<file path="src/rtl/multi_channel_timer_if.sv">
// multi_channel_timer_if: control/status bundle between register decode and the timer
interface multi_channel_timer_if #(
  parameter int N_CH  = 4,
  parameter int WIDTH = 16,
  parameter int PSC_W = 8
);
  logic [PSC_W-1:0]      prescale;
  logic [N_CH-1:0]       start;
  logic [N_CH-1:0]       stop;
  logic [N_CH-1:0]       mode;
  logic [N_CH*WIDTH-1:0] period;
  logic [N_CH-1:0]       irq_clr;
  logic [N_CH*WIDTH-1:0] counter;
  logic [N_CH-1:0]       running;
  logic [N_CH-1:0]       irq_pending;
  logic [N_CH-1:0]       overrun;
  logic                  irq;
  modport master (
    output prescale, start, stop, mode, period, irq_clr,
    input  counter, running, irq_pending, overrun, irq
  );
  modport slave (
    input  prescale, start, stop, mode, period, irq_clr,
    output counter, running, irq_pending, overrun, irq
  );
endinterface

</file>
<file path="src/rtl/multi_channel_timer.sv">
// multi_channel_timer: N-channel one-shot/periodic timer with shared prescaler and sticky irqs
module multi_channel_timer #(
  parameter int N_CH  = 4,
  parameter int WIDTH = 16,
  parameter int PSC_W = 8
) (
  input logic clk,
  input logic rst,
  multi_channel_timer_if.slave bus
);
  logic [PSC_W-1:0] r_pc;
  logic             w_tick;
  logic [N_CH-1:0]  w_pend;
  logic             r_irq;
  // >= lets a lowered prescale take effect immediately instead of after a wrap
  assign w_tick = r_pc >= bus.prescale;
  // free-running prescaler shared by all channels
  always_ff @(posedge clk)
    if (!rst) r_pc <= '0;
    else r_pc <= w_tick ? '0 : r_pc + PSC_W'(1);
  for (genvar i = 0; i < N_CH; i++) begin : g_ch
    logic [WIDTH-1:0] r_cnt;
    logic [WIDTH-1:0] r_per;
    logic             r_mode;
    logic             r_run;
    logic             r_pend;
    logic             r_ovr;
    logic             w_tc;
    // stop and start both pre-empt a terminal count on the same cycle
    assign w_tc = r_run && w_tick && (r_cnt == r_per) && !bus.stop[i] && !bus.start[i];
    // per-channel counter, shadow registers and sticky flags
    always_ff @(posedge clk)
      if (!rst) begin
        r_cnt  <= '0;
        r_per  <= '0;
        r_mode <= 1'b0;
        r_run  <= 1'b0;
        r_pend <= 1'b0;
        r_ovr  <= 1'b0;
      end else begin
        if (bus.stop[i]) r_run <= 1'b0;
        else if (bus.start[i]) begin
          r_run  <= 1'b1;
          r_cnt  <= '0;
          r_per  <= bus.period[i*WIDTH +: WIDTH];
          r_mode <= bus.mode[i];
        end else if (w_tc) begin
          r_run <= r_mode;
          if (r_mode) begin
            r_cnt  <= '0;
            r_per  <= bus.period[i*WIDTH +: WIDTH];
            r_mode <= bus.mode[i];
          end
        end else if (r_run && w_tick) r_cnt <= r_cnt + WIDTH'(1);
        r_pend <= w_tc | (r_pend & ~bus.irq_clr[i]);
        r_ovr  <= w_tc ? (r_ovr | (r_pend & ~bus.irq_clr[i])) : (r_ovr & ~bus.irq_clr[i]);
      end
    assign bus.counter[i*WIDTH +: WIDTH] = r_cnt;
    assign bus.running[i]                = r_run;
    assign bus.overrun[i]                = r_ovr;
    assign w_pend[i]                     = r_pend;
  end
  // combined interrupt, registered so it lags the pending flags by one cycle
  always_ff @(posedge clk)
    if (!rst) r_irq <= 1'b0;
    else r_irq <= |w_pend;
  assign bus.irq_pending = w_pend;
  assign bus.irq         = r_irq;
endmodule

</file>
<file path="src/flat_wrapper.sv">
// flat-port wrapper written by rule: the top's interface ports become plain ports
module multi_channel_timer_flat 
#(
  parameter int N_CH  = 4,
  parameter int WIDTH = 16,
  parameter int PSC_W = 8
)
  (clk, rst, bus_prescale, bus_start, bus_stop, bus_mode, bus_period, bus_irq_clr, bus_counter, bus_running, bus_irq_pending, bus_overrun, bus_irq);
  multi_channel_timer_if #(.N_CH(N_CH), .WIDTH(WIDTH), .PSC_W(PSC_W)) bus_i ();
  input logic clk;
  input logic rst;
  input wire logic [$bits(bus_i.prescale)-1:0] bus_prescale;
  input wire logic [$bits(bus_i.start)-1:0] bus_start;
  input wire logic [$bits(bus_i.stop)-1:0] bus_stop;
  input wire logic [$bits(bus_i.mode)-1:0] bus_mode;
  input wire logic [$bits(bus_i.period)-1:0] bus_period;
  input wire logic [$bits(bus_i.irq_clr)-1:0] bus_irq_clr;
  output wire logic [$bits(bus_i.counter)-1:0] bus_counter;
  output wire logic [$bits(bus_i.running)-1:0] bus_running;
  output wire logic [$bits(bus_i.irq_pending)-1:0] bus_irq_pending;
  output wire logic [$bits(bus_i.overrun)-1:0] bus_overrun;
  output wire logic [$bits(bus_i.irq)-1:0] bus_irq;
  assign bus_i.prescale = bus_prescale;
  assign bus_i.start = bus_start;
  assign bus_i.stop = bus_stop;
  assign bus_i.mode = bus_mode;
  assign bus_i.period = bus_period;
  assign bus_i.irq_clr = bus_irq_clr;
  assign bus_counter = bus_i.counter;
  assign bus_running = bus_i.running;
  assign bus_irq_pending = bus_i.irq_pending;
  assign bus_overrun = bus_i.overrun;
  assign bus_irq = bus_i.irq;
  multi_channel_timer #(.N_CH(N_CH), .WIDTH(WIDTH), .PSC_W(PSC_W)) u_core (.clk(clk), .rst(rst), .bus(bus_i));
endmodule
</file>
<file path="config.mk">
export PLATFORM = asap7
export DESIGN_NAME = multi_channel_timer_flat
export DESIGN_NICKNAME = d
export VERILOG_FILES = /design/src/rtl/multi_channel_timer_if.sv /design/src/rtl/multi_channel_timer.sv /design/src/flat_wrapper.sv
export SDC_FILE = /design/constraint.sdc
export NUM_CORES = 1
export LEC_CHECK = 0
export BUFFER_PORTS_ARGS = -buffer_cell BUFx2_ASAP7_75t_R
export CAP_MARGIN = 20
export CORE_AREA = 1 1 18.1 16.6
export CORNER = WC
export DETAILED_ROUTE_END_ITERATION = 8
export DIE_AREA = 0 0 19.1 17.6
export PLACE_DENSITY = 0.69
export SETUP_SLACK_MARGIN = 50.0
export SLEW_MARGIN = 10
export SYNTH_ARGS = -nofsm -noshare
export SYNTH_HDL_FRONTEND = slang
export SYNTH_SLANG_ARGS = --single-unit
export TNS_END_PERCENT = 30
</file>
<file path="constraint.sdc">
# times in ps, capacitances in fF
create_clock -name clk -period 1032 [get_ports clk]
set_clock_uncertainty 15 [all_clocks]
set_input_delay 103.2 -clock clk [delete_from_list [all_inputs] [get_ports clk]]
set_output_delay 103.2 -clock clk [all_outputs]
set_load 2 [all_outputs]
</file>
=== Yosys cells after proc, flatten, opt, wreduce, memory -nomap -nowiden ===
Index checks and enable logic that the tools add are counted.
W data, S select, Z words.

* Register bits: 153
* Bits of input ports: 90
* Output and inout port bits: 77
* Logic and storage cells: 171

* Add/sub/neg operators: 5
* Magnitude comparators: 1
* Equality and inequality tests: 8
* Mux-type cells: 52
* Bitwise logic cells: 25
* Reductions and logical operators: 54

{| class="wikitable"
|+ Operators by type and width
! cell !! count
|-
| $mux W16 || 28
|-
| $add A16 B1 Y16 const B || 4
|-
| $eq A16 B16 Y1 || 4
|-
| $mux W1 || 24
|-
| $reduce_and A3 Y1 || 8
|-
| $logic_and A1 B1 Y1 || 16
|-
| $reduce_bool A2 Y1 || 8
|-
| $ne A3 B2 Y1 const B || 4
|-
| $reduce_bool A3 Y1 || 4
|-
| $reduce_or A2 Y1 || 5
|-
| $not A1 Y1 || 9
|-
| $add A8 B1 Y8 const B || 1
|-
| $and A1 B1 Y1 || 8
|-
| $ge A8 B8 Y1 || 1
|-
| $logic_not A1 Y1 || 8
|-
| $or A1 B1 Y1 || 8
|-
| $reduce_and A2 Y1 || 4
|-
| $reduce_or A4 Y1 || 1
|}

=== Longest topological paths before layout ===
Gate-level depths: netlist (run 1).

* Depth in word-level cells: 7
* Gate-level depth with buffers: 12
* Gate-level depth less buffers: 8

=== Worst setup path before layout (run 1) ===
No wires, ideal clock.

* Path type: register to register
* Start point: reg u_core.g_ch[1].r_cnt[1]
* End point: reg u_core.g_ch[1].r_per[15]
* Setup time: 27.6 ps
* Arrival time: 586.4 ps
* Required time: 989.4 ps
* Slack: 403.0 ps
* Stages on the path, launching flop included: 12
* Buffers on the path: 3
* Clock period less this slack: 629.0 ps
* Path through: DFFHQNx1 -> XOR2x1 -> OR4x1 -> OR4x1 -> OR5x1 -> OR3x1 -> AO21x1 -> BUFx6f -> BUFx3 -> NAND2x1 -> OA211x2 -> BUFx2

* Longest elaborated chain between the ends: 6

{| class="wikitable"
|+ RTL lines
! what !! line !! RTL
|-
| from (decl) || multi_channel_timer.sv:22 || <nowiki>logic [WIDTH-1:0] r_cnt;</nowiki>
|-
| from (signal assigned) || multi_channel_timer.sv:54 || <nowiki>end else if (r_run && w_tick) r_cnt <= r_cnt + WIDTH'(1);</nowiki>
|-
| $eq A16 B16 Y1 || multi_channel_timer.sv:30 || <nowiki>assign w_tc = r_run && w_tick && (r_cnt == r_per) && !bus.stop[i] && !bus.start[i];</nowiki>
|-
| $logic_and A1 B1 Y1 (3 in a row) || multi_channel_timer.sv:30 ||
|-
| $reduce_bool A2 Y1 (no line) || -- ||
|-
| $reduce_and A3 Y1 (no line) || -- ||
|-
| to (signal assigned) || multi_channel_timer.sv:45 || <nowiki>r_per <= bus.period[i*WIDTH +: WIDTH];</nowiki>
|-
| to (signal assigned) || multi_channel_timer.sv:51 || <nowiki>r_per <= bus.period[i*WIDTH +: WIDTH];</nowiki>
|-
| to (decl) || multi_channel_timer.sv:23 || <nowiki>logic [WIDTH-1:0] r_per;</nowiki>
|}

Every way passes these cells.
A chain may end at the register's enable or synchronous reset.

=== Final worst setup path (run 1) ===
* Start point: reg u_core.r_pc[6]
* End point: reg u_core.g_ch[0].r_per[7]

* Longest elaborated chain between the ends: 7

{| class="wikitable"
|+ RTL lines
! what !! line !! RTL
|-
| from (decl) || multi_channel_timer.sv:11 || <nowiki>logic [PSC_W-1:0] r_pc;</nowiki>
|-
| from (signal assigned) || multi_channel_timer.sv:20 || <nowiki>else r_pc <= w_tick ? '0 : r_pc + PSC_W'(1);</nowiki>
|-
| $ge A8 B8 Y1 || multi_channel_timer.sv:16 || <nowiki>assign w_tick = r_pc >= bus.prescale;</nowiki>
|-
| $logic_and A1 B1 Y1 (4 in a row) || multi_channel_timer.sv:30 ||
|-
| $reduce_bool A2 Y1 (no line) || -- ||
|-
| $reduce_and A3 Y1 (no line) || -- ||
|-
| to (signal assigned) || multi_channel_timer.sv:45 ||
|-
| to (signal assigned) || multi_channel_timer.sv:51 ||
|-
| to (decl) || multi_channel_timer.sv:23 ||
|}

Every way passes these cells.

==> impl_metrics.prom, run 1 <==
# TYPE chip_impl_metric gauge
chip_impl_info{name="cts_tree",value="done"} 1
chip_impl_metric{name="synth_cell_types",unit=""} 41
chip_impl_metric{name="synth_seq_cells",unit=""} 153
chip_impl_metric{name="vias_per_cell",unit=""} 7.10
chip_impl_info{name="critical_path_startpoint_category",value="flop"} 1
chip_impl_metric{name="post_synth.cell_area_avg",unit="um^2"} 0.127
chip_impl_metric{name="cts.clk_slew.worst_paths",unit="ps"} 24
chip_impl_info{name="kind_of_capture_point_of_the_worst_setup_path",value="flop"} 1
chip_impl_metric{name="dr.pass1.iters",unit=""} 4
chip_impl_metric{name="routed_wl",unit="um"} 2390
chip_impl_metric{name="clkSinkCount",unit=""} 153
chip_impl_metric{name="synth.net_count",unit=""} 1044
chip_impl_metric{name="first_global_vias",unit=""} 7598
chip_impl_metric{name="clock_path_buffers",unit=""} 2
chip_impl_metric{name="period_minus_slack",unit="ps"} 760
chip_impl_info{name="ys.flop_type",value="DFFHQNx1"} 1
chip_impl_info{name="timing.hold.worst.start",value="bus_period[37]"} 1
chip_impl_metric{name="max_cap_viol",unit=""} 0
chip_impl_metric{name="grt_overflow_total",unit=""} 0
chip_impl_metric{name="max_clock_freq",unit="GHz"} 1.32
chip_impl_metric{name="core_box_area",unit="um^2"} 263
chip_impl_metric{name="chipHeight",unit="um"} 17.6
chip_impl_metric{name="area_delta_synth_final",unit="%"} 9.94
chip_impl_metric{name="static-leakage-power",unit="nW"} 1760
chip_impl_metric{name="detailed_place.area",unit="um^2"} 126
chip_impl_metric{name="hold_violations",unit=""} 0
chip_impl_info{name="r2r-start",value="u_core.r_pc[6]$_SDFF_PP0_"} 1
chip_impl_info{name="min-delay-path-class",value="in2reg"} 1
chip_impl_metric{name="yosys_warnings",unit=""} 1
chip_impl_metric{name="worst-r2r-setup-slack",unit="ps"} 272
chip_impl_metric{name="worst-slew-pin-transition",unit="ps"} 220
chip_impl_metric{name="post-cts-setup-buffer-count",unit=""} 0
chip_impl_metric{name="diodes",unit=""} 0
chip_impl_metric{name="async_flop_share",unit=""} 0
chip_impl_metric{name="post_route_cells_drive_above_1_share",unit=""} 0.438
chip_impl_metric{name="slew_viol_final",unit=""} 0
chip_impl_metric{name="nNetsFinal",unit=""} 1113
chip_impl_metric{name="grt_usage",unit=""} 0.0869
chip_impl_metric{name="timing.setup.tns",unit="ps"} 0
chip_impl_metric{name="wl_per_cell",unit="um"} 2.08
chip_impl_metric{name="setup_viol",unit=""} 0
chip_impl_metric{name="die_w",unit="um"} 19.1
chip_impl_metric{name="power_density",unit="nW/um^2"} 2440
chip_impl_metric{name="peakVddDrop",unit="V"} 0.000958
chip_impl_metric{name="fp.dieArea",unit="um^2"} 336
chip_impl_info{name="count_leader_synth",value="DFFHQNx1"} 1
chip_impl_metric{name="grt_first_pass_wirelength",unit="um"} 3710
chip_impl_metric{name="initial_utilization",unit=""} 0.461
chip_impl_metric{name="cts_hold_buffers",unit=""} 3
chip_impl_metric{name="hpwlAfterDp",unit="um"} 1810
chip_impl_metric{name="synth_seq_area_share",unit=""} 0.369
chip_impl_metric{name="numPortBuffers",unit=""} 166
chip_impl_info{name="synthTopCellsByArea",value="DFFHQNx1 37%, OA211x2 8.1%, BUFx2 6.4%"} 1
chip_impl_metric{name="postLayoutCellArea",unit="um^2"} 133
chip_impl_info{name="critical_path.reg2reg.endpoint",value="u_core.g_ch[0].r_per[7]$_SDFFE_PN0P_"} 1
chip_impl_metric{name="reg2reg_path_depth",unit=""} 9
chip_impl_metric{name="cts_made_buffers",unit=""} 17
chip_impl_metric{name="yosys.area.top_type_share",unit=""} 0.369
chip_impl_metric{name="worst_ep_arrival_time",unit="ps"} 850
chip_impl_metric{name="maximum_number_of_pins_on_one_net_before_global_route_repair",unit=""} 61
chip_impl_info{name="synth_commonest_cells",value="153 x DFFHQNx1, 111 x INVx1, 106 x BUFx2"} 1
chip_impl_metric{name="post_synth_instance_area",unit="um^2"} 121
chip_impl_metric{name="placement_rows",unit=""} 57
chip_impl_metric{name="via_count",unit=""} 8161
chip_impl_metric{name="path_max_fanout",unit=""} 36
chip_impl_metric{name="detail_route.drc_violations",unit=""} 0
chip_impl_metric{name="final.period_utilization",unit=""} 0.737
chip_impl_info{name="timing.hold.worst_endpoint",value="u_core.g_ch[2].r_per[5]$_SDFFE_PN0P_"} 1
chip_impl_metric{name="gp_congestion",unit=""} 0.545
chip_impl_info{name="root_buffer_master",value="BUFx4"} 1
chip_impl_metric{name="post_cts_sizing_count",unit=""} 0
chip_impl_metric{name="routed_antenna_nets",unit=""} 0
chip_impl_info{name="synth_largest_area_cell",value="DFFHQNx1"} 1
chip_impl_metric{name="boundary_pins",unit=""} 167
chip_impl_metric{name="worst_hold_path_stage_count",unit=""} 2
chip_impl_info{name="run_status",value="finished clean"} 1
chip_impl_info{name="path_type_of_the_worst_setup_path",value="reg2reg"} 1
chip_impl_metric{name="worst_slew_margin_rel",unit=""} 0.312
chip_impl_metric{name="worst-endpoint-required",unit="ps"} 1121
chip_impl_metric{name="synthesis.instances",unit=""} 954
chip_impl_metric{name="htree_num_levels",unit=""} 4
chip_impl_info{name="grt_setup_unrepaired",value="no"} 1
chip_impl_metric{name="first_iter_violations",unit=""} 156
chip_impl_metric{name="clk-insertion-delay-late",unit="ps"} 129
[stage by stage]
stage,hold slack [ps],util,std cells,total power (W),setup WS [ps]
detailed placement,85.0,0.479,1102,0.000188,249
finish,8.18,0.507,1149,0.000324,272
CTS,0.709,0.503,1136,0.000326,276
global placement,82.5,0.479,1102,0.000188,259
global route,0.0287,0.507,1149,0.000333,239
floorplan,80.0,-,954,0.000185,403
[logic make-up after synthesis]
family | Yosys count | share of synthesized area
and+or+nand+nor | 285 | 0.217
buffers and inverters | 249 | 0.131
AOI/OAI and AO/OA | 197 | 0.191
DFF | 153 | 0.369
xor gates and xnor gates | 68 | 0.0902
adders and majority gates | 2 | 0.00217
[final cells by class]
class                      count  area [um^2]
multi-input combinational    552         60.6
fill                        1357          130
sequential                   153         44.6
inverter                     115         5.09
tap                          114         3.32
timing repair buffer         184         13.4
clock buffer                  26         5.28
clock inverter                 5        0.700
[worst max-delay path by stage]
stage                                              start                               endpoint  slack, ps  cells past startpoint
floorplan           u_core.g_ch[1].r_cnt[1]$_SDFFE_PN0P_  u_core.g_ch[1].r_per[15]$_SDFFE_PN0P_        403                     11
global placement                         bus_prescale[7]  u_core.g_ch[0].r_per[15]$_SDFFE_PN0P_        259                     10
detailed placement                       bus_prescale[7]   u_core.g_ch[0].r_per[7]$_SDFFE_PN0P_        249                     10
CTS                            u_core.r_pc[6]$_SDFF_PP0_   u_core.g_ch[0].r_per[7]$_SDFFE_PN0P_        276                      9
global route                   u_core.r_pc[5]$_SDFF_PP0_   u_core.g_ch[0].r_per[1]$_SDFFE_PN0P_        239                      9
finish                         u_core.r_pc[6]$_SDFF_PP0_   u_core.g_ch[0].r_per[7]$_SDFFE_PN0P_        272                      9
[placed cells by master (no fill, tap or decap), types with 2 or more instances in the layout]
cell / count
INVx2: 4
AND3x1: 51
OR2x2: 25
BUFx24: 2
OAI22x1: 10
OR5x1: 6
XOR2x2: 39
OAI21x1: 18
DFFHQNx1: 153
OA22x2: 3
OR4x1: 23
AO222x2: 4
AND5x1: 2
AO221x1: 5
AND2x2: 26
AO22x1: 7
BUFx2: 185
AND4x1: 17
AOI22x1: 2
AO21x1: 25
INVx1: 111
XNOR2x2: 28
NAND2x1: 77
OR3x1: 37
AOI21x1: 17
BUFx10: 20
INVx5: 3
NOR3x1: 3
MAJx2: 2
OA21x2: 17
BUFx3: 2
OA211x2: 84
NOR2x1: 15
[critical path, cell delays in order (launching register included)]
cell and delay (ps):
DFFHQNx1 99, XNOR2x2 67, OR4x1 69, NAND2x1 52, AOI21x1 74, OR3x1 81, OA21x2 107, BUFx2 90
NAND2x1 26, OA211x2 42
[flip-flops by register name (all words and copies together) (netlist names)]
name                count
u_core.bus.irq          1
u_core.g_ch.r_per      64
u_core.g_ch.r_pend      4
u_core.g_ch.r_ovr       4
u_core.g_ch.r_run       4
u_core.g_ch.r_mode      4
u_core.g_ch.r_cnt      64
u_core.r_pc             8
[where the power goes]
group | total [W] | internal [W] | switching (W) | leakage [nW]
registers | 0.000149 | 0.000144 | 0.00000449 | 402
clock network | 0.000140 | 0.0000858 | 0.0000542 | 117
logic | 0.0000354 | 0.0000195 | 0.0000146 | 1240
total | 0.000324 | 0.000249 | 0.0000733 | 1760
[layer usage]
| metal | share of wire | wire (um) | vias up | global-route usage |
|---|---|---|---|---|
| M7 | 0 | 0 | - | 0 |
| M6 | 0 | 0 | 0 | 0 |
| M5 | 0.043 | 103 | 2 | 0.0319 |
| M4 | 0.080 | 191 | 116 | 0.0324 |
| M3 | 0.45 | 1090 | 428 | 0.157 |
| M2 | 0.42 | 1010 | 4326 | 0.206 |
| M1 | - | - | 3289 | - |
No activity file was read; power rests on OpenSTA's default activity.
==> run 2, diff against run 1 <==
--- a/config.mk
+++ b/config.mk
@@ -5,13 +5,14 @@
 export SDC_FILE = /design/constraint.sdc
 export NUM_CORES = 1
 export LEC_CHECK = 0
+export ABC_AREA = 1
 export BUFFER_PORTS_ARGS = -buffer_cell BUFx2_ASAP7_75t_R
 export CAP_MARGIN = 20
-export CORE_AREA = 1 1 18.1 16.6
+export CORE_AREA = 1 1 19.9 18.2
 export CORNER = WC
 export DETAILED_ROUTE_END_ITERATION = 8
-export DIE_AREA = 0 0 19.1 17.6
-export PLACE_DENSITY = 0.69
+export DIE_AREA = 0 0 20.9 19.2
+export PLACE_DENSITY = 0.71
 export SETUP_SLACK_MARGIN = 50.0
 export SLEW_MARGIN = 10
 export SYNTH_ARGS = -nofsm -noshare
==> constraint.sdc (replaced) <==
# times in ps, capacitances in fF
create_clock -name clk -period 680 [get_ports clk]
set_clock_uncertainty 15 [all_clocks]
set_input_delay 68 -clock clk [delete_from_list [all_inputs] [get_ports clk]]
set_output_delay 68 -clock clk [all_outputs]
set_load 2 [all_outputs]
==> run 2 against run 1 <==
Register-to-register slack lost 210 ps. Flip-flop and latch count is the same. Critical path depth grew 5. Non-clock buffer count grew 178. Global-route usage grew 0.77 points. Synthesized cell count grew 27%. Core utilization grew 5.7 points. Clock power grew 84%. Largest cell class unchanged.
==> impl_metrics.prom, run 2 <==
# TYPE chip_impl_metric gauge
chip_impl_info{name="run_status",value="finished clean"} 1
chip_impl_metric{name="htree_num_levels",unit=""} 4
chip_impl_metric{name="timing.setup.tns",unit="ps"} 0
chip_impl_info{name="timing.critical_path.to",value="u_core.g_ch[3].r_per[0]$_SDFFE_PN0P_"} 1
chip_impl_metric{name="synthesis.instances",unit=""} 1207
chip_impl_metric{name="via_count",unit=""} 10600
chip_impl_metric{name="static-leakage-power",unit="nW"} 2250
chip_impl_info{name="root_buffer_master",value="BUFx4"} 1
chip_impl_metric{name="worst-slew-pin-transition",unit="ps"} 247
chip_impl_metric{name="dr.pass1.iters",unit=""} 4
chip_impl_info{name="layout.cells.most_common_list",value="349 x BUFx2, 183 x NAND2x1, 153 x INVx1, 153 x DFFHQNx1, 151 x NOR2x1"} 1
chip_impl_info{name="cts_tree",value="done"} 1
chip_impl_info{name="reg.largest.list",value="u_core.g_ch.r_cnt: 64 flops, u_core.g_ch.r_per: 64 flops, u_core.r_pc: 8 flops"} 1
chip_impl_metric{name="max_clock_freq",unit="GHz"} 1.63
chip_impl_metric{name="synth_seq_cells",unit=""} 153
chip_impl_metric{name="worst_slew_margin_rel",unit=""} 0.229
chip_impl_metric{name="post_synth_instance_area",unit="um^2"} 149
chip_impl_metric{name="relative_contribution_of_combinational_cells_to_total_power",unit=""} 0.156
chip_impl_metric{name="nNetsFinal",unit=""} 1611
chip_impl_metric{name="placement_rows",unit=""} 63
chip_impl_info{name="kind_of_capture_point_of_the_worst_setup_path",value="flop"} 1
chip_impl_metric{name="reg2reg_path_depth",unit=""} 14
chip_impl_metric{name="slew_viol_final",unit=""} 0
chip_impl_metric{name="cts_made_buffers",unit=""} 17
chip_impl_info{name="ys.flop_type",value="DFFHQNx1"} 1
chip_impl_metric{name="combined_area_of_the_multi_input_logic_cells",unit="um^2"} 90.8
chip_impl_metric{name="area_delta_synth_final",unit="%"} 21.6
chip_impl_metric{name="power_density",unit="nW/um^2"} 3160
chip_impl_metric{name="worst-endpoint-required",unit="ps"} 769
chip_impl_metric{name="async_flop_share",unit=""} 0
chip_impl_metric{name="synth_seq_area_share",unit=""} 0.300
chip_impl_metric{name="final.period_utilization",unit=""} 0.902
chip_impl_metric{name="number_of_fill_cells",unit=""} 1660
chip_impl_metric{name="peakVddDrop",unit="V"} 0.00165
chip_impl_info{name="worst_setup_path_start",value="u_core.r_pc[6]$_SDFF_PP0_"} 1
chip_impl_metric{name="chipHeight",unit="um"} 19.2
chip_impl_metric{name="hpwlAfterDp",unit="um"} 2290
chip_impl_metric{name="clock_path_buffers",unit=""} 2
chip_impl_info{name="synth_commonest_cells",value="183 x NAND2x1, 155 x INVx1, 153 x DFFHQNx1"} 1
chip_impl_metric{name="die_w",unit="um"} 20.9
chip_impl_metric{name="hold_violations",unit=""} 0
chip_impl_metric{name="worst-r2r-setup-slack",unit="ps"} 67
chip_impl_metric{name="worst_ep_arrival_time",unit="ps"} 702
chip_impl_metric{name="boundary_pins",unit=""} 167
chip_impl_metric{name="path_max_fanout",unit=""} 17
chip_impl_metric{name="core_box_area",unit="um^2"} 321
chip_impl_info{name="synthTopCellsByArea",value="DFFHQNx1 30%, NAND2x1 11%, AOI21x1 10%"} 1
chip_impl_metric{name="synth_cell_types",unit=""} 33
chip_impl_metric{name="swShare",unit=""} 0.241
chip_impl_metric{name="wl_per_cell",unit="um"} 1.86
chip_impl_info{name="critical_path.reg2reg.endpoint",value="u_core.g_ch[3].r_per[0]$_SDFFE_PN0P_"} 1
chip_impl_metric{name="gp_congestion",unit=""} 0.568
chip_impl_metric{name="grt_first_pass_wirelength",unit="um"} 4910
chip_impl_metric{name="grt_overflow_total",unit=""} 0
chip_impl_metric{name="internal_power",unit="W"} 0.000431
chip_impl_metric{name="routed_wl",unit="um"} 3080
chip_impl_metric{name="detail_route.drc_violations",unit=""} 0
chip_impl_info{name="grt_setup_unrepaired",value="yes"} 1
chip_impl_metric{name="final_util",unit=""} 0.564
chip_impl_metric{name="clkSinkCount",unit=""} 153
chip_impl_info{name="synth_largest_area_cell",value="DFFHQNx1"} 1
chip_impl_metric{name="post_route_cells_drive_above_1_share",unit=""} 0.361
chip_impl_metric{name="first_global_vias",unit=""} 10200
chip_impl_metric{name="period_minus_slack",unit="ps"} 613
chip_impl_metric{name="max_cap_viol",unit=""} 0
chip_impl_metric{name="yosys.area.top_type_share",unit=""} 0.300
chip_impl_metric{name="setup_viol",unit=""} 0
chip_impl_info{name="critical_path_startpoint_category",value="flop"} 1
chip_impl_metric{name="clk-insertion-delay-late",unit="ps"} 127
chip_impl_metric{name="maximum_number_of_pins_on_one_net_before_global_route_repair",unit=""} 36
chip_impl_info{name="path_type_of_the_worst_setup_path",value="reg2reg"} 1
chip_impl_metric{name="yosys_warnings",unit=""} 1
chip_impl_metric{name="initial_utilization",unit=""} 0.463
chip_impl_info{name="count_leader_synth",value="NAND2x1"} 1
chip_impl_info{name="r2r-start",value="u_core.r_pc[6]$_SDFF_PP0_"} 1
chip_impl_metric{name="grt_usage",unit=""} 0.0946
chip_impl_metric{name="numPortBuffers",unit=""} 166
chip_impl_metric{name="synth.net_count",unit=""} 1297
chip_impl_metric{name="routed_antenna_nets",unit=""} 0
chip_impl_metric{name="seq_power_share",unit=""} 0.392
chip_impl_metric{name="cts.clk_slew.worst_paths",unit="ps"} 23
chip_impl_metric{name="clk_network_pwr_share",unit=""} 0.452
chip_impl_metric{name="fp.dieArea",unit="um^2"} 401
chip_impl_info{name="layout.cells.most_common",value="BUFx2"} 1
chip_impl_metric{name="first_iter_violations",unit=""} 129
chip_impl_metric{name="post_synth.cell_area_avg",unit="um^2"} 0.123
chip_impl_metric{name="layout.area.seq",unit="um^2"} 44.6
chip_impl_info{name="min-delay-path-class",value="in2reg"} 1
chip_impl_metric{name="vias_per_cell",unit=""} 6.40
chip_impl_metric{name="switching_power",unit="W"} 0.000137
chip_impl_metric{name="diodes",unit=""} 0
==> run 2: changes by cell type in the layout (fill, tap and decap cells not counted), sizes merged, moves of 22 or more <==
cell / before / now
OR2: 25 / 2
AOI21: 17 / 130
INV: 119 / 167
NOR2: 15 / 154
NAND3: 1 / 25
XOR2: 40 / 66
NAND2: 78 / 187
OR4: 23 / 1
AND3: 51 / 20
OR3: 37 / 6
BUF: 210 / 391
OAI21: 18 / 108
OA211: 84 / 2
==> run 2: per-stage QoR <==
stage	hold WS [ps]	power (W)	setup WS [ps]	area [um^2]	instances
5_1_grt	6.00	0.000584	47.7	181	1660
6_report	7.52	0.000571	66.7	181	1660
3_3_place_gp	73.3	0.000306	59.9	161	1454
2_1_floorplan	63.2	0.000291	128	149	1207
4_1_cts	1.13	0.000572	70.7	181	1658
3_5_place_dp	72.9	0.000306	52.7	161	1454
==> run 2: final cells by class <==
type                            count  share of cell area
Multi-Input combinational cell    823               0.503
Sequential cell                   153               0.247
Timing Repair Buffer              362               0.150
Inverter                          164              0.0408
Clock buffer                       29              0.0386
Tap cell                          126              0.0203
Clock inverter                      3             0.00121
==> run 2: timing repair <==
| item | in CTS | in global routing |
|---|---|---|
| setup buffers | 3 | 0 |
| pin swaps | 1 | 0 |
| resized for setup | 0 | 1 |
| endpoints found under the hold margin | 79 | 2 |
| endpoints found under the setup margin | 2 | 5 |
| hold buffers | 169 | 2 |
==> run 2: worst min-delay path by stage <==
stage,start,endpoint,depth (start not counted)
floorplan,bus_period[32],u_core.g_ch[2].r_per[0]$_SDFFE_PN0P_,2
finish,bus_start[3],u_core.g_ch[3].r_run$_SDFFE_PP0P_,3
global placement,u_core.g_ch[1].r_cnt[4]$_SDFFE_PN0P_,u_core.g_ch[1].r_cnt[4]$_SDFFE_PN0P_,1
detailed placement,u_core.g_ch[1].r_cnt[4]$_SDFFE_PN0P_,u_core.g_ch[1].r_cnt[4]$_SDFFE_PN0P_,1
CTS,bus_irq_clr[3],u_core.g_ch[3].r_pend$_SDFF_PN0_,4
global route,bus_start[3],u_core.g_ch[3].r_run$_SDFFE_PP0P_,3
==> run 2: cell families (layout without fill, tap and decap cells) <==
group | Yosys count | count (layout) | synth area share
xor+xnor | 92 | 92 | 0.0993
buf+inv | 231 | 558 | 0.0884
simple gates | 441 | 441 | 0.282
flops | 153 | 153 | 0.300
compound gates | 290 | 290 | 0.230
==> run 2: power by group through the flow <==
| stage | Clock [W] | Combinational (W) | Sequential [W] |
|---|---|---|---|
| final | 0.000258 | 0.0000888 | 0.000224 |
| after global routing | 0.000267 | 0.0000933 | 0.000224 |
| after CTS | 0.000260 | 0.0000888 | 0.000224 |
| after detailed placement | 0 | 0.0000754 | 0.000231 |
| after global placement | 0 | 0.0000750 | 0.000231 |
| after floorplan | 0 | 0.0000619 | 0.000230 |
==> run 2: metal layers <==
layer | vias up | wire, um | track usage
M2 | 5694 | 1240 | 0.216
M1 | 4413 | - | -
M4 | 91 | 260 | 0.0324
M7 | - | 0 | 0
M3 | 433 | 1490 | 0.192
M6 | 0 | 0 | 0
M5 | 0 | 86 | 0.0192
==> run 2: critical path, stage by stage, from the launching register on <==
cell,delay (ps)
DFFHQNx1,110
XOR2x2,65
NAND2x1,19
NOR2x2,22
INVx2,13
OAI21x1,38
BUFx2,53
NAND2x2,24
INVx2,23
NAND3x1,19
AOI21x1,20
BUFx3,70
NAND2x1,33
AOI21x1,22
BUFx2,37
==> run 3, diff against run 2 <==
--- a/config.mk
+++ b/config.mk
@@ -12,7 +12,7 @@
 export CORNER = WC
 export DETAILED_ROUTE_END_ITERATION = 8
 export DIE_AREA = 0 0 20.9 19.2
-export PLACE_DENSITY = 0.71
+export PLACE_DENSITY = 0.69
 export SETUP_SLACK_MARGIN = 50.0
 export SLEW_MARGIN = 10
 export SYNTH_ARGS = -nofsm -noshare
==> constraint.sdc (replaced) <==
# times in ps, capacitances in fF
create_clock -name clk -period 610 [get_ports clk]
set_clock_uncertainty 15 [all_clocks]
set_input_delay 61 -clock clk [delete_from_list [all_inputs] [get_ports clk]]
set_output_delay 61 -clock clk [all_outputs]
set_load 2 [all_outputs]
==> run 3 against run 2 <==
Total power increased by 4.9%. Core utilization increased by 1.1 points. Via count increased by 2.1%. Critical path type unchanged.
==> impl_metrics.prom, run 3 (synthesis results as in run 2) <==
# TYPE chip_impl_metric gauge
chip_impl_info{name="run_status",value="finished clean"} 1
chip_impl_metric{name="dr.pass1.iters",unit=""} 4
chip_impl_metric{name="via_count",unit=""} 10900
chip_impl_info{name="min-delay-path-class",value="in2reg"} 1
chip_impl_info{name="root_buffer_master",value="BUFx4"} 1
chip_impl_metric{name="clock_path_buffers",unit=""} 2
chip_impl_metric{name="finalWorstSetupSlack",unit="ps"} 57.6
chip_impl_metric{name="max_cap_viol",unit=""} 0
chip_impl_info{name="path_type_of_the_worst_setup_path",value="reg2reg"} 1
chip_impl_metric{name="final.period_utilization",unit=""} 0.906
chip_impl_metric{name="timing.hold.ws",unit="ps"} 5.18
chip_impl_metric{name="detailedPlace.worstSlack",unit="ps"} 5.60
chip_impl_metric{name="power_density",unit="nW/um^2"} 3250
chip_impl_metric{name="worst-endpoint-required",unit="ps"} 690
chip_impl_metric{name="timing.setup.tns",unit="ps"} 0
chip_impl_info{name="layout.cells.most_common",value="BUFx2"} 1
chip_impl_metric{name="clk-insertion-delay-late",unit="ps"} 128
chip_impl_info{name="reg.largest.list",value="u_core.g_ch.r_cnt: 64 flops, u_core.g_ch.r_per: 64 flops, u_core.r_pc: 8 flops"} 1
chip_impl_metric{name="slew_viol_final",unit=""} 0
chip_impl_metric{name="grt_overflow_total",unit=""} 0
chip_impl_metric{name="worst_ep_arrival_time",unit="ps"} 633
chip_impl_metric{name="worst-r2r-setup-slack",unit="ps"} 58
chip_impl_metric{name="post_route_cells_drive_above_1_share",unit=""} 0.385
chip_impl_metric{name="htree_num_levels",unit=""} 4
chip_impl_metric{name="grt_first_pass_wirelength",unit="um"} 5030
chip_impl_metric{name="numPortBuffers",unit=""} 166
chip_impl_metric{name="worst_hold_path_stage_count",unit=""} 5
chip_impl_metric{name="peakVddDrop",unit="V"} 0.00229
chip_impl_metric{name="vias_per_cell",unit=""} 6.40
chip_impl_metric{name="chipHeight",unit="um"} 19.2
chip_impl_info{name="r2r-start",value="u_core.r_pc[6]$_SDFF_PP0_"} 1
chip_impl_metric{name="max_clock_freq",unit="GHz"} 1.81
chip_impl_metric{name="first_iter_violations",unit=""} 226
chip_impl_metric{name="diodes",unit=""} 0
chip_impl_metric{name="number_of_fill_cells",unit=""} 1689
chip_impl_metric{name="clkSinkCount",unit=""} 153
chip_impl_metric{name="fp.dieArea",unit="um^2"} 401
chip_impl_info{name="timing.hold.worst.start",value="bus_period[42]"} 1
chip_impl_metric{name="wl_per_cell",unit="um"} 1.87
chip_impl_metric{name="setup_viol",unit=""} 0
chip_impl_metric{name="routed_antenna_nets",unit=""} 0
chip_impl_info{name="cts_tree",value="done"} 1
chip_impl_metric{name="cts.clk_slew.worst_paths",unit="ps"} 25
chip_impl_metric{name="detail_route.drc_violations",unit=""} 0
chip_impl_metric{name="combined_area_of_the_multi_input_logic_cells",unit="um^2"} 91.6
chip_impl_metric{name="hold_violations",unit=""} 0
chip_impl_metric{name="first_global_vias",unit=""} 10500
chip_impl_metric{name="die_w",unit="um"} 20.9
chip_impl_metric{name="m2Wirelength",unit="um"} 1330
chip_impl_metric{name="layout.area.seq",unit="um^2"} 44.6
chip_impl_metric{name="reg2reg_path_depth",unit=""} 13
chip_impl_info{name="grt_setup_unrepaired",value="yes"} 1
chip_impl_metric{name="route.m4.wl",unit="um"} 254
chip_impl_metric{name="gp_congestion",unit=""} 0.550
chip_impl_metric{name="core_box_area",unit="um^2"} 321
chip_impl_metric{name="boundary_pins",unit=""} 167
chip_impl_metric{name="placement_rows",unit=""} 63
chip_impl_metric{name="cts_made_buffers",unit=""} 17
chip_impl_metric{name="hpwlAfterDp",unit="um"} 2350
chip_impl_info{name="layout.cells.most_common_list",value="365 x BUFx2, 170 x NAND2x1, 153 x DFFHQNx1, 152 x INVx1, 151 x NOR2x1"} 1
chip_impl_info{name="critical_path_startpoint_category",value="flop"} 1
chip_impl_metric{name="maximum_number_of_pins_on_one_net_before_global_route_repair",unit=""} 50
chip_impl_info{name="critical_path.reg2reg.endpoint",value="u_core.g_ch[3].r_per[7]$_SDFFE_PN0P_"} 1
chip_impl_metric{name="worst-slew-pin-transition",unit="ps"} 260
chip_impl_metric{name="worst_slew_margin_rel",unit=""} 0.188
chip_impl_metric{name="routed_wl",unit="um"} 3170
chip_impl_metric{name="path_max_fanout",unit=""} 17
chip_impl_metric{name="area_delta_synth_final",unit="%"} 23.9
chip_impl_metric{name="nNetsFinal",unit=""} 1647
chip_impl_metric{name="grt_usage",unit=""} 0.0972
chip_impl_metric{name="period_minus_slack",unit="ps"} 552
chip_impl_info{name="kind_of_capture_point_of_the_worst_setup_path",value="flop"} 1
chip_impl_metric{name="initial_utilization",unit=""} 0.463
chip_impl_metric{name="static-leakage-power",unit="nW"} 2320
chip_impl_info{name="top_layer_used",value="M5"} 1
chip_impl_info{name="timing.hold.worst_endpoint",value="u_core.g_ch[2].r_per[10]$_SDFFE_PN0P_"} 1
chip_impl_metric{name="dr_wl_m3",unit="um"} 1490
## run 3: per-layer routing
layer,track usage,up-vias
M1,-,4485
M2,0.233,5765
M3,0.190,489
M4,0.0289,112
M5,0.0230,0
M6,0,0
M7,0,-
## run 3: worst max-delay path by stage
stage,start,end,slack [ps]
after floorplan,u_core.r_pc[6]$_SDFF_PP0_,u_core.g_ch[0].r_cnt[7]$_SDFFE_PN0P_,58
after global placement,u_core.r_pc[6]$_SDFF_PP0_,u_core.g_ch[0].r_cnt[1]$_SDFFE_PN0P_,18
after detailed placement,u_core.r_pc[6]$_SDFF_PP0_,u_core.g_ch[0].r_cnt[11]$_SDFFE_PN0P_,6
after CTS,u_core.r_pc[6]$_SDFF_PP0_,u_core.g_ch[3].r_cnt[14]$_SDFFE_PN0P_,46
after global routing,u_core.r_pc[6]$_SDFF_PP0_,u_core.g_ch[3].r_per[9]$_SDFFE_PN0P_,32
final,u_core.r_pc[6]$_SDFF_PP0_,u_core.g_ch[3].r_per[7]$_SDFFE_PN0P_,58
## run 3: cell type report
type	count	area share
Tap cell	126	0.0200
Multi-Input combinational cell	823	0.497
Clock buffer	24	0.0281
Timing Repair Buffer	398	0.167
Sequential cell	153	0.242
Inverter	164	0.0401
Clock inverter	8	0.00546
## run 3: repair_timing
| action | in CTS | in global routing |
|---|---|---|
| setup buffers | 14 | 6 |
| hold endpoints to repair | 87 | 19 |
| gates resized for setup | 14 | 29 |
| pin swaps | 4 | 5 |
| hold buffers | 153 | 19 |
| setup endpoints to repair | 95 | 115 |
| gates cloned | 0 | 2 |
## run 3: metrics by stage
stage	total power [W]	utilization	std cells	cell area, um^2
4_1_cts	0.000598	0.564	1669	181
3_5_place_dp	0.000342	0.505	1470	162
6_report	0.000599	0.574	1696	184
3_3_place_gp	0.000342	0.505	1470	162
2_1_floorplan	0.000325	-	1207	149
5_1_grt	0.000613	0.574	1696	184
## run 3: worst max-delay path, cell delays in order (launching register included)
cell and delay (ps):
DFFHQNx1 107, XOR2x2 68, NAND2x2 17, NOR2x2 21, INVx2 13, OAI21x1 42
BUFx3 47, NAND2x2 21, INVx2 24, NAND3x1 19, AOI21x1 24, BUFx6f 52
NAND2x1 22, AOI21x1 20
## run 3: report_power, final
part           leakage [nW]  internal [W]  switching [W]
Combinational          1800     0.0000472      0.0000538
Sequential              397      0.000242     0.00000621
Clock                   122      0.000146       0.000100
Total                  2320      0.000436       0.000160
